<file path="src/rtl/downlink_pkg.sv">
// Shared constants, state encoding and configuration field layout for the
// downlink receive path.
package downlink_pkg;

  localparam logic [7:0] PREAMBLE_DEFAULT = 8'b11011101;

  localparam int RES_W     = 1;
  localparam int COMP_W    = 3;
  localparam int REP_W     = 3;
  localparam int PAYLOAD_W = RES_W + COMP_W + REP_W;

  typedef logic [1:0] state_t;
  localparam state_t HUNT    = 2'd0;
  localparam state_t PAYLOAD = 2'd1;
  localparam state_t PENDING = 2'd2;

  // Field order matches arrival order: first received bit lands in the MSB.
  typedef struct packed {
    logic [RES_W-1:0]  resolution;
    logic [COMP_W-1:0] compression;
    logic [REP_W-1:0]  repetition;
  } cfg_t;

  function automatic cfg_t unpack_payload(input logic [PAYLOAD_W-1:0] p);
    return cfg_t'(p);
  endfunction

endpackage

</file>
<file path="src/rtl/downlink_gap_timer.sv">
// Saturating inter-bit gap counter; timeout pulses once, on the cycle the
// counter reaches saturation without a clearing strobe.
module downlink_gap_timer #(
  parameter int BIT_TIMEOUT = 10000,
  parameter int GAP_W       = 14
) (
  input  logic clock,
  input  logic reset,
  input  logic clear,
  output logic timeout
);

  localparam logic [GAP_W-1:0] GAP_SAT  = GAP_W'(BIT_TIMEOUT);
  localparam logic [GAP_W-1:0] GAP_LAST = GAP_W'(BIT_TIMEOUT - 1);

  logic [GAP_W-1:0] gap_cnt;

  // Reset to saturation so no timeout fires before the first strobe.
  always_ff @(posedge clock or posedge reset) begin
    if (reset) begin
      gap_cnt <= GAP_SAT;
    end else if (clear) begin
      gap_cnt <= '0;
    end else if (gap_cnt != GAP_SAT) begin
      gap_cnt <= gap_cnt + 1'b1;
    end
  end

  assign timeout = !clear && (gap_cnt == GAP_LAST);

endmodule

</file>
<file path="src/rtl/downlink_frame_controller.sv">
// Downlink frame sequencer: preamble hunt, payload assembly, gap timeout and
// idle-gated commit of the camera configuration.
//
//   state   | meaning
//   HUNT    | sliding search for the preamble
//   PAYLOAD | collecting the 7 payload bits
//   PENDING | payload complete, waiting for cam_idle to commit
module downlink_frame_controller
  import downlink_pkg::*;
#(
  parameter logic [7:0] PREAMBLE    = PREAMBLE_DEFAULT,
  parameter int         BIT_TIMEOUT = 10000,
  parameter int         GAP_W       = 14
) (
  input  logic                clock,
  input  logic                reset,
  input  logic                detected,
  input  logic                downlink_bit,
  input  logic                cam_idle,
  output logic [RES_W-1:0]    cfg_resolution,
  output logic [COMP_W-1:0]   cfg_compression,
  output logic [REP_W-1:0]    cfg_repetition,
  output logic                cfg_update,
  output logic                frame_error,
  output logic                busy
);

  state_t               state;
  logic [7:0]           sync_reg;
  logic [7:0]           sync_next;
  logic [PAYLOAD_W-1:0] payload_reg;
  logic [2:0]           bit_cnt;
  cfg_t                 cfg_q;
  logic                 timeout;

  downlink_gap_timer #(
    .BIT_TIMEOUT(BIT_TIMEOUT),
    .GAP_W      (GAP_W)
  ) u_gap_timer (
    .clock  (clock),
    .reset  (reset),
    .clear  (detected),
    .timeout(timeout)
  );

  assign sync_next = {sync_reg[6:0], downlink_bit};

  always_ff @(posedge clock or posedge reset) begin
    if (reset) begin
      state       <= HUNT;
      sync_reg    <= '0;
      payload_reg <= '0;
      bit_cnt     <= '0;
      cfg_q       <= '0;
      cfg_update  <= 1'b0;
      frame_error <= 1'b0;
    end else begin
      cfg_update  <= 1'b0;
      frame_error <= 1'b0;
      case (state)
        HUNT: begin
          if (detected) begin
            if (sync_next == PREAMBLE) begin
              sync_reg <= '0;
              bit_cnt  <= '0;
              state    <= PAYLOAD;
            end else begin
              sync_reg <= sync_next;
            end
          end else if (timeout) begin
            sync_reg <= '0;
          end
        end
        PAYLOAD: begin
          if (detected) begin
            payload_reg <= {payload_reg[PAYLOAD_W-2:0], downlink_bit};
            bit_cnt     <= bit_cnt + 3'd1;
            if (bit_cnt == 3'(PAYLOAD_W - 1)) state <= PENDING;
          end else if (timeout) begin
            frame_error <= 1'b1;
            payload_reg <= '0;
            bit_cnt     <= '0;
            sync_reg    <= '0;
            state       <= HUNT;
          end
        end
        PENDING: begin
          // Strobes and gap timeouts are deliberately ignored while waiting.
          if (cam_idle) begin
            cfg_q      <= unpack_payload(payload_reg);
            cfg_update <= 1'b1;
            state      <= HUNT;
          end
        end
        default: state <= HUNT;
      endcase
    end
  end

  assign busy            = (state == PAYLOAD) || (state == PENDING);
  assign cfg_resolution  = cfg_q.resolution;
  assign cfg_compression = cfg_q.compression;
  assign cfg_repetition  = cfg_q.repetition;

endmodule

</file>
<file path="config.mk">
export PLATFORM = ihp-sg13g2
export DESIGN_NAME = downlink_frame_controller
export DESIGN_NICKNAME = d
export VERILOG_FILES = /design/src/rtl/downlink_pkg.sv /design/src/rtl/downlink_gap_timer.sv /design/src/rtl/downlink_frame_controller.sv
export SDC_FILE = /design/constraint.sdc
export NUM_CORES = 1
export LEC_CHECK = 0
export BUFFER_PORTS_ARGS = -buffer_cell sg13g2_buf_1
export CAP_MARGIN = 10
export CORE_UTILIZATION = 45
export CTS_CLUSTER_DIAMETER = 40
export DETAILED_ROUTE_END_ITERATION = 10
export PLACE_DENSITY = 0.74
export SLEW_MARGIN = 30
export SYNTH_ARGS = -nofsm -noshare
export SYNTH_HDL_FRONTEND = slang
export SYNTH_SLANG_ARGS = --single-unit
</file>
<file path="constraint.sdc">
create_clock -name clock -period 1.3 [get_ports clock]
set_input_delay 0.065 -clock clock [delete_from_list [all_inputs] [get_ports clock]]
set_output_delay 0.065 -clock clock [all_outputs]
set_load 0.005 [all_outputs]
</file>
==> results of run 1 <==
worst max-delay path: stages, from the launching register on:
cell      delay (ns)
dfrbpq_1        0.21
nand4_1         0.18
buf_1           0.12
nor3_1          0.10
buf_1           0.14
nand4_1         0.15
xor2_1          0.12
nand2b_1        0.05
kinds of logic (layout without fill, tap and decap cells):
logic type | after synthesis | in the layout | synth area share [%]
compound gates | 30 | 30 | 8.90
xor+xnor | 11 | 11 | 4.61
buf+inv | 18 | 60 | 3.09
flops | 42 | 42 | 59.4
mux | 7 | 7 | 3.67
simple gates | 77 | 77 | 20.3
final cells by class:
type                    count  area [um2]
clock buffers               9         131
clock inverters             6        32.7
fillers                   420        3420
inverters                  13        70.8
multi-input cells         125        1310
flip-flops and latches     42        2060
repair buffers             32         240
path summary, 6_finish.rpt:
| path | end | cells after the start | slack [ns] |
|---|---|---|---|
| max in group asynchronous | u_gap_timer.gap_cnt[13] | 4 | 0.76 |
| min | state[1] | 2 | 0.01 |
| min reg2reg | sync_reg[5] | 2 | 0.30 |
| max reg2reg | u_gap_timer.gap_cnt[13] | 7 | 0.11 |
| min in group asynchronous | cfg_repetition[2] | 2 | 0.19 |
| max | u_gap_timer.gap_cnt[13] | 7 | 0.11 |
synth_stat cells:
master,count
a21oi_2,1
nand4_1,3
dfrbpq_1,42
or3_1,1
nand3_1,6
nand2b_1,9
nor2b_1,3
nor2_1,13
o21ai_1,16
and3_1,3
nand3b_1,4
xnor2_1,5
a21oi_1,4
nor3_1,4
nand2_1,14
xor2_1,6
nor4_1,4
inv_1,13
nor4_2,1
and2_1,12
mux2_1,7
a22oi_1,1
buf_1,5
a21o_1,8
per-layer routing:
metal | wire length [um] | share of wire (%) | vias up | GRT usage, %
Metal1 | - | - | 734 | -
Metal2 | 2500 | 55 | 572 | 11.0
Metal3 | 2030 | 44 | 12 | 7.56
Metal4 | 52 | 1.1 | 0 | 0
Metal5 | 0 | 0 | - | 0
where the power goes:
part,total (mW),switching [mW],internal [mW]
Sequential,1.83,0.0313,1.80
Clock,0.556,0.288,0.268
Combinational,0.128,0.0746,0.0533
repair_timing:
| item | in CTS | in global routing |
|---|---|---|
| setup buffers | 0 | 2 |
| resized for setup | 0 | 1 |
| endpoints found under the setup margin | 0 | 17 |
==> run metrics, run 1 <==
outcome=completed; max-fanout violation count=0; CP Data Arrival Time=1.30 ns; Pleak=228 nW; Setup CP Type=reg -> reg; fin crit period=1.19 ns; Netlist cell types=24; Overflow after GRT=0; Clk pin slew, worst setup/hold paths=0.05 ns; pwr dens=655 nW/um2; average wire per standard cell=20.2 um; die width=123 um; Setup WS pre-CTS=0.0425 ns; Max Freq=838 MHz; routability cong.=0.451; Critical Path Source=u_gap_timer.gap_cnt[3]; Post-DP HPWL=3360 um; WL final=4580 um; Post-Syn Nets=190; skew final=0.00744 ns; Final Worst Setup Slack=0.107 ns; via count=1318; TritonCTS sink count=42; syn_area_per_cell=18.7 um2; antenna-violating nets left=0; origin of the critical flop-to-flop path=u_gap_timer.gap_cnt[3]; share of the synthesized area in the top cell type=59.4%; die span in y=123 um; Finished Core Util=52.9%; maxcap violations=0; share of cells above drive strength 1=5.73%; DR pass1 iterations=4; row count=22; Hold WC Path Type=in -> reg; pin count of the biggest net entering global routing=9; post-route setup TNS=0 ns; # H-tree levels=3; DRC=0; worst slew pin tran=0.440 ns; Crit Path Max Fanout=5; Cells after Synth=185; Iter 0 DRT Violations=41; Peak VDD IR=3370 uV; Total Routing Usage GR=4.53%; Inserted Clock Buffers=9; max reg flops=14; Netlist Area Pre-Place=3460 um2; Slew headroom=82.4%; # diodes=0; well tap count=0; dpl cell area=3650 um2; cts hold-fix bufs=0; hold violation total from the final report=0; unrepaired setup endpoints after global routing=no; initial antenna violation count=0; DP Cell Count=210; Yosys reg bits=42; number of global-route vias before repair=1353; NumNets Final=228; hold slack=0.0134 ns; io pins=15; CTS Root Cell=buf_4; Max Slew Vio Count=0; Final setup viols=0; register area share after synthesis=59.4%; CTS tree=built; DIE AREA=15100 um2; CP startpoint kind=flop; Initial Utilization=47.7%; core area=7260 um2; commonest non-fill, non-tap cells in the layout=42 x dfrbpq_1, 31 x buf_1, 19 x inv_1; clock network latency to the later pin of the worst-skew pair=0.22 ns; vias per inst=5.81; CTS max path bufs=2; Synth area leader=dfrbpq_1; largest cells by area after synthesis=dfrbpq_1 59%, o21ai_1 4.2%, mux2_1 3.7%; Worst Path Required=1.41 ns; Synth warnings=1; Hold Crit Start=cam_idle; I/O Buffers=14; most common cell after layout, fill and taps aside=dfrbpq_1; first-pass GRT wire length=7790 um; crit path capture type=flop; crit share post-route=91.8%; total power=2.52 mW; post-route cell area=3840 um2; area grow syn2layout=10.9%; Layout Cells excl Fill=227
Power figures use the tool's default switching activity.
==> run 2: changes to the inputs <==
--- a/config.mk
+++ b/config.mk
@@ -6,7 +6,8 @@
 export NUM_CORES = 1
 export LEC_CHECK = 0
 export BUFFER_PORTS_ARGS = -buffer_cell sg13g2_buf_1
-export CAP_MARGIN = 10
+export CAP_MARGIN = 20
+export CORE_MARGIN = 18
 export CORE_UTILIZATION = 45
 export CTS_CLUSTER_DIAMETER = 40
 export DETAILED_ROUTE_END_ITERATION = 10
==> run 2 against run 1 <==
  * Count of clock-buffer cells in the layout is the same
  * Routed wire length up 6.9%
  * Register-to-register slack is essentially flat
  * Combinational power is 3% higher
  * Final area is 0.33% lower
  * First-iteration DRC count is 61% higher
  * Power about the same
  * Non-clock buffer count is 1 lower
  * Critical path depth down 1
  * Via count rose by 2.0%
  * Critical path type unchanged
==> run metrics, run 2 (synthesized netlist as in run 1, its figures left out) <==
Final setup viols=0 (unchanged); most common cell after layout, fill and taps aside=dfrbpq_1; Sw Share=15.6% (about the same); WL Metal2=2790 um (+12%); Worst Path Required=1.41 ns (about the same); Max Freq=840 MHz (+0.22%); Finished Core Util=52.7% (-0.17 points); Reg2Reg Depth=6 (-1); CP startpoint kind=flop; maxcap violations=0 (unchanged); WL final=4900 um (+6.9%); pin count of the biggest net entering global routing=9 (unchanged); fin crit period=1.19 ns (-0.00264 ns); combinational share of power=5.2% (about the same); routability cong.=0.452 (+0.35%); clock power share=21.9% (-0.2 points); DP Cell Count=209 (-0.48%); post-CTS sizing=0 (unchanged); number of global-route vias before repair=1390 (+2.7%); Reg power frac=72.8% (about the same); CTS tree=built; outcome=completed; hold slack=0.00956 ns (-0.00388 ns); max-fanout violation count=0 (unchanged); Inserted Clock Buffers=9 (unchanged); Post-DP HPWL=3600 um (+7.3%); Crit Path Max Fanout=7 (+2); worst slew pin tran=0.435 ns (-0.00498 ns); pwr dens=657 nW/um2 (+0.38%); Hold Path Cell Cnt=2 (unchanged); footprint of the multi-input gates=1300 um2 (-0.83%); Metal3 WL=2070 um (+2.1%); Overflow after GRT=0 (unchanged); DIE AREA=15300 um2 (+1.6%); Fillers=400 (-4.8%); core area=7260 um2 (unchanged); CTS Root Cell=buf_4; die width=124 um (+0.81%); Setup CP Type=reg -> reg; first-pass GRT wire length=8020 um (+3.0%); Peak VDD IR=3570 uV (+5.8%); max reg flops=14 (unchanged); CP Data Arrival Time=1.30 ns (about the same); crit path capture type=flop; Iter 0 DRT Violations=66 (+61%); share of cells above drive strength 1=6.64% (+0.91 points); vias per inst=5.95 (+2.4%); Clk pin slew, worst setup/hold paths=0.04 ns (about the same); Critical Path Source=u_gap_timer.gap_cnt[2]; initial antenna violation count=0 (unchanged); well tap count=0 (unchanged); DR WL Metal4=38 um (-27%); # H-tree levels=3 (unchanged); skew final=0.00377 ns (-0.00367 ns); area grow syn2layout=10.5%; crit share post-route=91.5% (-0.20 points); total power=2.52 mW (about the same); sequential cell area=2060 um2 (unchanged); Total Routing Usage GR=4.52% (-0.0082 points); origin of the critical flop-to-flop path=u_gap_timer.gap_cnt[2]; reg2reg setup slack=0.11 ns (about the same); I/O Buffers=14 (unchanged); io pins=15 (unchanged); Pleak=232 nW (+1.9%); Hold Crit Start=cam_idle; # diodes=0 (unchanged); DRC=0 (unchanged); Initial Utilization=47.7% (unchanged); CTS max path bufs=2 (unchanged); via count=1344 (+2.0%); die span in y=124 um (+0.81%); average wire per standard cell=21.7 um (+7.4%); TritonCTS sink count=42 (unchanged); clock network latency to the later pin of the worst-skew pair=0.22 ns (about the same); unrepaired setup endpoints after global routing=no; DR pass1 iterations=3 (-1); antenna-violating nets left=0 (unchanged); post-route setup TNS=0 ns (unchanged); Hold WC Path Type=in -> reg; Max Slew Vio Count=0 (unchanged); Slew headroom=82.6% (+0.20 points); net switching power=0.394 mW (about the same); row count=22 (unchanged); Layout Cells excl Fill=226 (-0.44%); commonest non-fill, non-tap cells in the layout=42 x dfrbpq_1, 27 x buf_1, 19 x inv_1; Pint=2.12 mW (about the same); NumNets Final=227 (-0.44%); hold violation total from the final report=0 (unchanged)
-- run 2: cell types whose count changed in the layout (fill, tap and decap cells not counted) --
cell    before  now
nor4_2       2    1
buf_2        0    3
nor4_1       3    4
buf_1       31   27
-- run 2: area by class of cell --
cell class	count	area share [%]
clock buffers	9	3.41
inverters	13	1.85
repair buffers	31	6.21
multi-input cells	125	33.9
clock inverters	6	0.853
flip-flops and latches	42	53.7
-- run 2: per-stage QoR --
step | setup slack [ns] | instance area [um2]
after floorplan | 0.178 | 3460
after global placement | 0.0719 | 3640
after detailed placement | -0.00469 | 3640
after CTS | 0.00760 | 3810
after global routing | 0.0416 | 3830
final | 0.110 | 3830
-- run 2: what timing repair did --
| action | CTS | global route |
|---|---|---|
| endpoints found under the setup margin | 7 | 15 |
| pin swaps | 1 | 2 |
| setup buffers | 0 | 2 |
| hold buffers | 0 | 0 |
-- run 2: path summary, 6_finish.rpt --
path | endpoint
max reg2reg | payload_reg[0]
min | state[1]
max | payload_reg[0]
min reg2reg | sync_reg[2]
min in group asynchronous | u_gap_timer.gap_cnt[1]
max in group asynchronous | cfg_resolution
-- run 2: power groups by stage --
stage,Combinational [mW],Sequential (mW),Clock [mW]
floorplan,0.0952,1.85,0
global placement,0.127,1.85,0
detailed placement,0.130,1.85,0
CTS,0.131,1.83,0.572
global route,0.149,1.84,0.615
finish,0.132,1.83,0.552
-- run 2: metal layers --
| layer | GRT usage [%] | vias up | share of wire (%) |
|---|---|---|---|
| Metal1 | - | 735 | - |
| Metal2 | 11.9 | 596 | 57 |
| Metal3 | 6.86 | 13 | 42 |
| Metal4 | 0 | 0 | 0.78 |
| Metal5 | 0 | - | 0 |
-- run 2: critical path, cell delays in order, from the launching register on --
cell and delay [ns]:
dfrbpq_1 0.22, nand4_1 0.20, nor4_2 0.20, and3_1 0.16, o21ai_1 0.08, buf_4 0.11
a21o_1 0.11
==> run 3: changes to the inputs <==
--- a/config.mk
+++ b/config.mk
@@ -8,10 +8,11 @@
 export BUFFER_PORTS_ARGS = -buffer_cell sg13g2_buf_1
 export CAP_MARGIN = 20
 export CORE_MARGIN = 18
-export CORE_UTILIZATION = 45
+export CORE_UTILIZATION = 58
 export CTS_CLUSTER_DIAMETER = 40
 export DETAILED_ROUTE_END_ITERATION = 10
-export PLACE_DENSITY = 0.74
+export GPL_TIMING_DRIVEN = 0
+export PLACE_DENSITY = 0.9
 export SLEW_MARGIN = 30
 export SYNTH_ARGS = -nofsm -noshare
 export SYNTH_HDL_FRONTEND = slang
==> run 3 against run 2 <==
  * Combinational power about the same
  * Die area shrank 16%
  * Largest power group unchanged
  * Worst hold slack better by 0.0027 ns
  * Highest routed layer is now Metal5
  * First-iteration DRC count is 30% lower
  * Global-route usage is 1.7 points higher
  * Critical endpoint is now u_gap_timer.gap_cnt[13]
  * Non-clock buffer count increased by 3
  * Critical path depth is 1 higher
  * Sequential share of layout area is 0.46 points lower
  * Sequential power about the same
  * Clock skew grew 0.0042 ns
==> run metrics, run 3 (synthesized netlist as in run 1, its figures left out) <==
crit path buf inv count=2 (+1); Clk pin slew, worst setup/hold paths=0.04 ns (about the same); Setup CP Type=reg -> reg; Max Freq=809 MHz (-3.7%); Inserted Clock Buffers=9 (unchanged); clock network latency to the later pin of the worst-skew pair=0.23 ns (about the same); Final setup viols=0 (unchanged); worst-path cell chain=nand4_1, buf_2, buf_1, nor3_2, nand4_1, xor2_1, nand2b_1; core area=5810 um2 (-20%); Slew headroom=87.8% (+5.2 points); average wire per standard cell=23.3 um (+7.4%); TritonCTS sink count=42 (unchanged); number of global-route vias before repair=1440 (+3.6%); via count=1371 (+2.0%); CP Data Arrival Time=1.34 ns (+0.04 ns); max reg flops=14 (unchanged); Post-DP HPWL=3830 um (+6.4%); hold violation total from the final report=0 (unchanged); initial antenna violation count=0 (unchanged); Sw Share=15.9% (+0.30 points); max incr delay on CP=0.22 ns (about the same); antenna-violating nets left=0 (unchanged); I/O Buffers=14 (unchanged); row count=20 (-9.1%); outcome=completed; share of cells above drive strength 1=7.42% (+0.79 points); Total Routing Usage GR=6.18% (+1.7 points); # H-tree levels=3 (unchanged); Reg power frac=72.8% (about the same); cell family with most CP delay=simple AND/OR/NAND/NOR gates; cts hold-fix bufs=0 (unchanged); WL final=5330 um (+8.9%); well tap count=0 (unchanged); CTS Root Cell=buf_4; Iter 0 DRT Violations=46 (-30%); Pleak=141 nW (-39%); maxcap violations=0 (unchanged); Hold WC Path Type=in -> reg; vias per inst=5.99 (+0.67%); clock power share=22.1% (+0.2 points); Peak VDD IR=4180 uV (+17%); DIE AREA=12800 um2 (-16%); Max Slew Vio Count=0 (unchanged); slowest CP cell=dfrbpq_1; routability cong.=0.436 (-3.7%); die span in y=113 um (-8.5%); crit path capture type=flop; post-route setup TNS=0 ns (unchanged); total power=2.53 mW (+0.35%); CTS tree=built; dpl cell area=3640 um2 (-0.15%); CP startpoint kind=flop; most frequent CP cell=nand4_1; crit share post-route=95.1% (+3.5 points); worst slew pin tran=0.305 ns (-0.130 ns); io pins=15 (unchanged); DP Cell Count=209 (unchanged); # diodes=0 (unchanged); Initial Utilization=59.7% (+12 points); Worst Path Required=1.41 ns (about the same); Finished Core Util=66.6% (+14 points); reg2reg setup slack=0.06 ns (-0.05 ns); combinational share of power=5.1% (about the same); hold slack=0.0123 ns (+0.00270 ns); Pint=2.12 mW (about the same); Crit Path Max Fanout=5 (-2); DRC=0 (unchanged); skew final=0.00800 ns (+0.00423 ns); area grow syn2layout=11.7%; Layout Cells excl Fill=229 (+1.3%); net switching power=0.402 mW (+2.3%); pwr dens=653 nW/um2 (-0.69%); most common cell after layout, fill and taps aside=dfrbpq_1; CTS max path bufs=2 (unchanged); Final Worst Setup Slack=0.0643 ns (-0.0456 ns); Setup WS pre-CTS=-0.0533 ns (-0.0486 ns); first-pass GRT wire length=8680 um (+8.2%); NumNets Final=230 (+1.3%); pin count of the biggest net entering global routing=9 (unchanged); max-fanout violation count=0 (unchanged); DR pass1 iterations=4 (+1); post-route cell area=3870 um2 (+1.0%); die width=113 um (-8.5%); Overflow after GRT=0 (unchanged); commonest non-fill, non-tap cells in the layout=40 x dfrbpq_1, 32 x buf_1, 19 x inv_1; fin crit period=1.24 ns (+0.0456 ns)
==> run 3: layout make-up <==
type / instances / area, um2
Sequential cell: 42 / 2060
Fill cell: 277 / 1940
Clock buffer: 9 / 131
Multi-Input combinational cell: 125 / 1320
Clock inverter: 6 / 32.7
Timing Repair Buffer: 29 / 220
Buffer: 5 / 36.3
Inverter: 13 / 70.8
==> run 3: power by group through the flow <==
stage | clock network (mW) | registers [mW] | logic (mW)
final | 0.557 | 1.84 | 0.130
after global routing | 0.620 | 1.84 | 0.148
after CTS | 0.570 | 1.84 | 0.129
after detailed placement | 0 | 1.86 | 0.128
after global placement | 0 | 1.86 | 0.114
after floorplan | 0 | 1.85 | 0.0952
==> run 3: repair_timing <==
action	in CTS	in global routing
gates resized for setup	1	3
pin swaps	0	2
setup buffers	1	4
setup endpoints to repair	17	19
==> run 3: layer usage <==
metal	global-route usage, %	vias to the layer above	wire, um
Metal5	0	-	26
Metal4	0	2	105
Metal3	8.66	26	2080
Metal2	17.1	597	3120
Metal1	-	746	-
==> run 3: final timing paths <==
kind                                              from                 endpoint  depth (start not counted)
worst max-delay path            u_gap_timer.gap_cnt[2]  u_gap_timer.gap_cnt[13]                          7
worst min-delay path                          cam_idle                 state[1]                          2
worst max register to register  u_gap_timer.gap_cnt[2]  u_gap_timer.gap_cnt[13]                          7
worst min register to register  u_gap_timer.gap_cnt[0]   u_gap_timer.gap_cnt[0]                          1
max in group asynchronous                        reset              sync_reg[5]                          4
min in group asynchronous                        reset           payload_reg[3]                          3
==> run 3: worst reg2reg max path: cells and delay by family, from the launching register on <==
| family | cells | stage delay, ns |
|---|---|---|
| and+or+nand+nor | 4 | 0.55 |
| xor gates and xnor gates | 1 | 0.14 |
| DFF | 1 | 0.22 |
| buffers and inverters | 2 | 0.21 |
